<file path="src/rtl/rgb_to_hsv.sv">
// RGB to HSV converter: one triple in flight, a shared restoring divider
// computes saturation and then the hue term, one quotient bit per cycle.
//   state | meaning
//   IDLE  | ready for a triple
//   SETUP | max/min/delta and hue sector
//   DIV_S | delta<<F / max
//   DIV_H | 60*|d|<<F / delta
//   DONE  | present result until consumed
module rgb_to_hsv #(
    parameter int DATA_WIDTH = 8,
    parameter int FRAC_WIDTH = 8
) (
    input  logic                             clk,
    input  logic                             rst_n,
    input  logic [DATA_WIDTH-1:0]            data_in1,
    input  logic [DATA_WIDTH-1:0]            data_in2,
    input  logic [DATA_WIDTH-1:0]            data_in3,
    input  logic                             in_valid,
    output logic                             in_ready,
    output logic [9+FRAC_WIDTH-1:0]          data_out1,
    output logic [DATA_WIDTH+FRAC_WIDTH-1:0] data_out2,
    output logic [DATA_WIDTH+FRAC_WIDTH-1:0] data_out3,
    output logic                             out_valid,
    input  logic                             out_ready
);
    localparam int DW = DATA_WIDTH;
    localparam int QW = 9 + FRAC_WIDTH;
    localparam int WD = QW + DW;
    localparam int SW = DW + FRAC_WIDTH;
    localparam int CW = $clog2(QW);
    localparam logic [QW-1:0] H120 = QW'(120 * (1 << FRAC_WIDTH));
    localparam logic [QW-1:0] H240 = QW'(240 * (1 << FRAC_WIDTH));
    localparam logic [QW-1:0] H360 = QW'(360 * (1 << FRAC_WIDTH));

    typedef enum logic [2:0] {IDLE, SETUP, DIV_S, DIV_H, DONE} state_t;
    typedef enum logic [1:0] {SEC_R, SEC_G, SEC_B} sector_t;

    state_t            state_q, state_d;
    sector_t           sector_q, sector_c;
    logic [DW-1:0]     r_q, g_q, b_q;
    logic [DW-1:0]     max_q, delta_q, absd_q;
    logic              d_neg_q;
    logic [DW-1:0]     max_c, min_c, delta_c, pa, pb, absd_c;
    logic              d_neg_c;
    logic [WD-1:0]     s_wide, h_wide;
    logic [DW-1:0]     rem_q, rem_nx, divisor;
    logic [QW-1:0]     dvd_q, quo_q, quo_nx, s_q, h_c;
    logic [DW:0]       trial;
    logic              ge;
    logic [CW-1:0]     cnt_q;

    assign in_ready = (state_q == IDLE);

    always_ff @(posedge clk or negedge rst_n) begin
        if (!rst_n) state_q <= IDLE;
        else        state_q <= state_d;
    end

    always_comb begin
        state_d = state_q;
        case (state_q)
            IDLE:    if (in_valid) state_d = SETUP;
            SETUP:   state_d = DIV_S;
            DIV_S:   if (cnt_q == '0) state_d = DIV_H;
            DIV_H:   if (cnt_q == '0) state_d = DONE;
            DONE:    if (out_valid && out_ready) state_d = IDLE;
            default: state_d = IDLE;
        endcase
    end

    // Sector by max with R, G, B priority; pa-pb is the sector's signed d.
    always_comb begin
        sector_c = SEC_R;
        max_c    = r_q;
        pa       = g_q;
        pb       = b_q;
        if (r_q >= g_q && r_q >= b_q) begin
            sector_c = SEC_R; max_c = r_q; pa = g_q; pb = b_q;
        end else if (g_q >= b_q) begin
            sector_c = SEC_G; max_c = g_q; pa = b_q; pb = r_q;
        end else begin
            sector_c = SEC_B; max_c = b_q; pa = r_q; pb = g_q;
        end
        min_c = r_q;
        if (g_q < min_c) min_c = g_q;
        if (b_q < min_c) min_c = b_q;
        delta_c = max_c - min_c;
        d_neg_c = (pa < pb);
        absd_c  = d_neg_c ? (pb - pa) : (pa - pb);
        s_wide  = {{(WD-DW-FRAC_WIDTH){1'b0}}, delta_c, {FRAC_WIDTH{1'b0}}};
        h_wide  = (WD'(absd_q) * WD'(60)) << FRAC_WIDTH;
    end

    // Quotients never exceed QW bits, so the dividend's top bits seed the remainder.
    always_comb begin
        divisor = (state_q == DIV_S) ? max_q : delta_q;
        trial   = {rem_q, dvd_q[QW-1]};
        ge      = (trial >= {1'b0, divisor});
        rem_nx  = ge ? (trial[DW-1:0] - divisor) : trial[DW-1:0];
        quo_nx  = {quo_q[QW-2:0], ge};
    end

    always_comb begin
        case (sector_q)
            SEC_R:   h_c = d_neg_q ? (H360 - quo_q) : quo_q;
            SEC_G:   h_c = d_neg_q ? (H120 - quo_q) : (H120 + quo_q);
            default: h_c = d_neg_q ? (H240 - quo_q) : (H240 + quo_q);
        endcase
        if (delta_q == '0) h_c = '0;
    end

    always_ff @(posedge clk or negedge rst_n) begin
        if (!rst_n) begin
            r_q <= '0; g_q <= '0; b_q <= '0;
            max_q <= '0; delta_q <= '0; absd_q <= '0; d_neg_q <= 1'b0;
            sector_q <= SEC_R;
            rem_q <= '0; dvd_q <= '0; quo_q <= '0; s_q <= '0; cnt_q <= '0;
            data_out1 <= '0; data_out2 <= '0; data_out3 <= '0;
            out_valid <= 1'b0;
        end else begin
            case (state_q)
                IDLE: begin
                    if (in_valid) begin
                        r_q <= data_in1; g_q <= data_in2; b_q <= data_in3;
                    end
                end
                SETUP: begin
                    max_q    <= max_c;
                    delta_q  <= delta_c;
                    sector_q <= sector_c;
                    d_neg_q  <= d_neg_c;
                    absd_q   <= absd_c;
                    rem_q    <= s_wide[WD-1:QW];
                    dvd_q    <= s_wide[QW-1:0];
                    quo_q    <= '0;
                    cnt_q    <= CW'(QW - 1);
                end
                DIV_S: begin
                    if (cnt_q == '0) begin
                        s_q   <= (max_q == '0) ? '0 : quo_nx;
                        rem_q <= h_wide[WD-1:QW];
                        dvd_q <= h_wide[QW-1:0];
                        quo_q <= '0;
                        cnt_q <= CW'(QW - 1);
                    end else begin
                        rem_q <= rem_nx;
                        dvd_q <= dvd_q << 1;
                        quo_q <= quo_nx;
                        cnt_q <= cnt_q - 1'b1;
                    end
                end
                DIV_H: begin
                    rem_q <= rem_nx;
                    dvd_q <= dvd_q << 1;
                    quo_q <= quo_nx;
                    if (cnt_q != '0) cnt_q <= cnt_q - 1'b1;
                end
                DONE: begin
                    if (!out_valid) begin
                        data_out1 <= h_c;
                        data_out2 <= SW'(s_q);
                        data_out3 <= {max_q, {FRAC_WIDTH{1'b0}}};
                        out_valid <= 1'b1;
                    end else if (out_ready) begin
                        out_valid <= 1'b0;
                    end
                end
                default: ;
            endcase
        end
    end
endmodule

</file>
<file path="config.mk">
export PLATFORM = ihp-sg13g2
export DESIGN_NAME = rgb_to_hsv
export DESIGN_NICKNAME = d
export VERILOG_FILES = /design/src/rtl/rgb_to_hsv.sv
export SDC_FILE = /design/constraint.sdc
export NUM_CORES = 1
export LEC_CHECK = 0
export BUFFER_PORTS_ARGS = -buffer_cell sg13g2_buf_2
export CAP_MARGIN = 20
export CORE_MARGIN = 25
export CORE_UTILIZATION = 55
export CTS_CLUSTER_DIAMETER = 200
export DETAILED_ROUTE_END_ITERATION = 16
export PLACE_DENSITY = 0.86
export SETUP_SLACK_MARGIN = 0.4
export SLEW_MARGIN = 20
export SYNTH_ARGS = -nofsm -noshare
export SYNTH_HDL_FRONTEND = slang
export SYNTH_SLANG_ARGS = --single-unit
</file>
<file path="constraint.sdc">
create_clock -name clk -period 3.7 [get_ports clk]
set_clock_uncertainty 0.05 [all_clocks]
set_input_delay 0.74 -clock clk [delete_from_list [all_inputs] [get_ports clk]]
set_output_delay 0.74 -clock clk [all_outputs]
set_load 0.01 [all_outputs]
</file>
==> impl_metrics.ini <==
[routing]
remaining_drc_errors = 0
drt_wl_total_um = 40100
drtIter0Drc = 871
drt_pre_antenna_iters = 5
detail-route-antenna-nets = 0
detail_route.wl_per_cell_um = 27.8
avgViaCountPerCell = 7.03
via_count = 10100

[cells_and_area]
antenna_cells_inserted = 0
number_of_fillers_in_the_final_layout = 1646
layout.nets = 1462
areaGrowthSynthToFinish_pct = 10.9
drive_above_1_share_pct = 9.85
finalNonFillerCells = 1441

[global_routing]
pin_count_of_the_biggest_net_entering_global_routing = 17
grt.overflow.total = 0
grt_antenna_before_repair = 0
grt_first_pass_wirelength_um = 63500
grt_pass1_vias = 9670
overall_global_routing_resource_usage_pct = 9.55

[cts]
cts.clk_slew.worst_paths_ns = 0.03
tritoncts = built
ctsHtreeMaxLevel = 5
clock_path_buffers = 3
worst_skew_pair.late_latency_ns = 0.37
clk_root_buffer_cell = buf_8
clock-sinks = 151
cts_inserted_buffers = 49

[min_path]
hold_path_startpoint = data_out1[12]
worst_hold_path_type = reg -> reg

[critical_path]
critPathKind = reg -> reg
critical_path.cell_chain = buf_1, nor2b_2, and3_1, or4_1, o21ai_1, and2_1, buf_2, a221oi_1, or2_1, nor4_1, nor4_2, a221oi_1, a21oi_1, or2_1, a221oi_1, o21ai_1
startpoint_of_the_worst_setup_timing_path = g_q[4]
path_max_fanout = 8
worstPathArrival_ns = 3.25
r2r_start = g_q[4]
worstSetupEndpointType = flop
cell_at_the_slowest_stage_of_the_critical_path = o21ai_1
crit_path_start_kind = flop
cp.required_ns = 3.89
cp_common_cell = a221oi_1
biggest_cell_delay_along_the_critical_path_ns = 0.29

[sta]
post-route-period-util_pct = 82.8
grt_setup_unrepaired = false
drv_fanout = 1
finalCriticalPeriod_ns = 3.06
max_slew_headroom_at_the_worst_pin_pct = 77.1
tightest_pin_transition_ns = 0.574
final_hold_viol_count = 0
achievable-frequency_mhz = 327
timing_max_transition_violations_final = 0
setup_viol = 0
final_sum_of_negative_setup_slack_ns = 0

[placement]
placed_cells_incl_taps = 1377
port-buffer-count = 70
detailedPlacementHpwl_um = 29400
global_placement_routability_congestion = 0.541

[synthesis]
synth-seq-area-share_pct = 39.3
synth.avg_cell_area_um2 = 14.5
ys.warnings.count = 1
ys_ff_latch = 151
synthDistinctLibCells = 39
synthFlopType = dfrbpq_1
netlist_area_um2 = 18800
syn-instance-count = 1301

[floorplan]
core.rowCount = 48
tap_cells = 0
floorplan.die_area_um2 = 55200
core_area_um2 = 33400
pin_count = 79
initial_core_util_pct = 56.3
die-width_um = 235
floorplan.die.height_um = 235

[status]
status = finished, violations left
violations = fanout limit

[flow_run]
drv.max_cap_violation_count = 0
## critical path: cells and delay by family (launching register included)
kind | cells | cell delay, ns
flops | 1 | 0.19
simple gates | 8 | 1.38
buf+inv | 2 | 0.32
compound gates | 6 | 1.00
## registers in the layout, indices dropped and copies added, names as in the netlist
| name | cells |
|---|---|
| data_out1 | 17 |
| quo_q | 17 |
| data_out2 | 16 |
| s_q | 16 |
| dvd_q | 9 |
| absd_q | 8 |
| b_q | 8 |
| data_out3 | 8 |
| delta_q | 8 |
| g_q | 8 |
| max_q | 8 |
| r_q | 8 |
| rem_q | 8 |
| cnt_q | 5 |
| state_q | 3 |
| sector_q | 2 |
| d_neg_q | 1 |
| out_valid | 1 |
## kinds of logic after synthesis
kind of cell / Yosys count / share of synthesized area (%)
and+or+nand+nor: 448 / 20.2
other: 1 / 0.0386
muxes: 82 / 8.02
xor gates and xnor gates: 61 / 4.70
DFF: 151 / 39.3
buffers and inverters: 204 / 8.45
AOI/OAI and AO/OA: 354 / 19.3
## worst paths after layout
check	endpoint	slack, ns	cells after the start
worst max-delay path	delta_q[6]	0.64	16
worst min register to register	data_out1[12]	0.23	2
max in group asynchronous	quo_q[4]	2.05	5
worst max register to register	delta_q[6]	0.64	16
min in group asynchronous	d_neg_q	0.54	1
worst min-delay path	data_out1[12]	0.23	2
## cell type report
cell class,instances,area [µm²],area share [%]
tie,8,58.1,0.278
timing repair buffer,200,1590,7.60
inverter,79,430,2.06
multi-input combinational,945,9860,47.2
sequential,151,7400,35.4
clock inverter,9,49.0,0.235
clock buffer,49,1500,7.20
## synth_stat cells, types with 24 or more instances
cell	n	area share [%]
dfrbpq_1	151	39
xnor2_1	37	2.9
nand3_1	29	1.4
inv_1	79	2.3
nor2_1	98	3.8
buf_1	88	3.4
nand2b_1	42	2.0
xor2_1	24	1.9
a21oi_1	85	4.1
nand2_1	141	5.4
a22oi_1	59	3.4
a221oi_1	39	3.0
o21ai_1	145	7.0
mux2_1	80	7.7
nor3_1	36	1.7
## per-stage QoR
step	setup slack (ns)	area (µm²)	utilization (%)	hold slack (ns)
6_report	0.638	20900	62.5	0.231
5_1_grt	0.407	20900	62.5	0.250
4_1_cts	0.475	20800	62.2	0.235
3_5_place_dp	0.513	19300	57.6	0.225
3_3_place_gp	0.625	19300	57.6	0.224
2_1_floorplan	1.06	18900	-	0.222
## routing by layer
layer / vias to the layer above / wire length (µm) / track usage (%)
Metal5: - / 72 / 0
Metal1: 4865 / - / -
Metal4: 9 / 3070 / 0.388
Metal2: 4755 / 19500 / 24.2
Metal3: 495 / 17500 / 14.7
## cell usage in the layout, fill, tap and decap left out
| master | instances |
|---|---|
| xnor2_1 | 37 |
| inv_1 | 88 |
| nor4_1 | 11 |
| a21oi_1 | 84 |
| a21oi_2 | 3 |
| a221oi_1 | 39 |
| buf_8 | 33 |
| and3_1 | 4 |
| and3_2 | 1 |
| nand3_1 | 29 |
| mux2_1 | 80 |
| a22oi_1 | 59 |
| and2_1 | 19 |
| tielo | 8 |
| nor4_2 | 3 |
| or2_1 | 13 |
| nand2_1 | 138 |
| nor2b_2 | 4 |
| nand2b_1 | 42 |
| nor3_1 | 36 |
| mux2_2 | 1 |
| o21ai_1 | 145 |
| or4_1 | 3 |
| nand4_1 | 5 |
| or3_1 | 5 |
| buf_1 | 125 |
| nand2_2 | 3 |
| a21o_1 | 23 |
| nor2b_1 | 21 |
| mux4_1 | 1 |
| xor2_1 | 24 |
| a21o_2 | 1 |
| dfrbpq_1 | 151 |
| buf_2 | 75 |
| buf_16 | 16 |
| nand3b_1 | 10 |
| nor2_1 | 97 |
| and4_1 | 2 |
| nor2_2 | 2 |
## repair_timing
item                       4_1_cts  5_1_grt
setup endpoints to repair        0       13
hold buffers                     0        0
setup buffers                    0        6
resized for setup                0       10
Power is not shown: default switching activity piles up to over one toggle a cycle in this logic, so the estimate is an artifact.
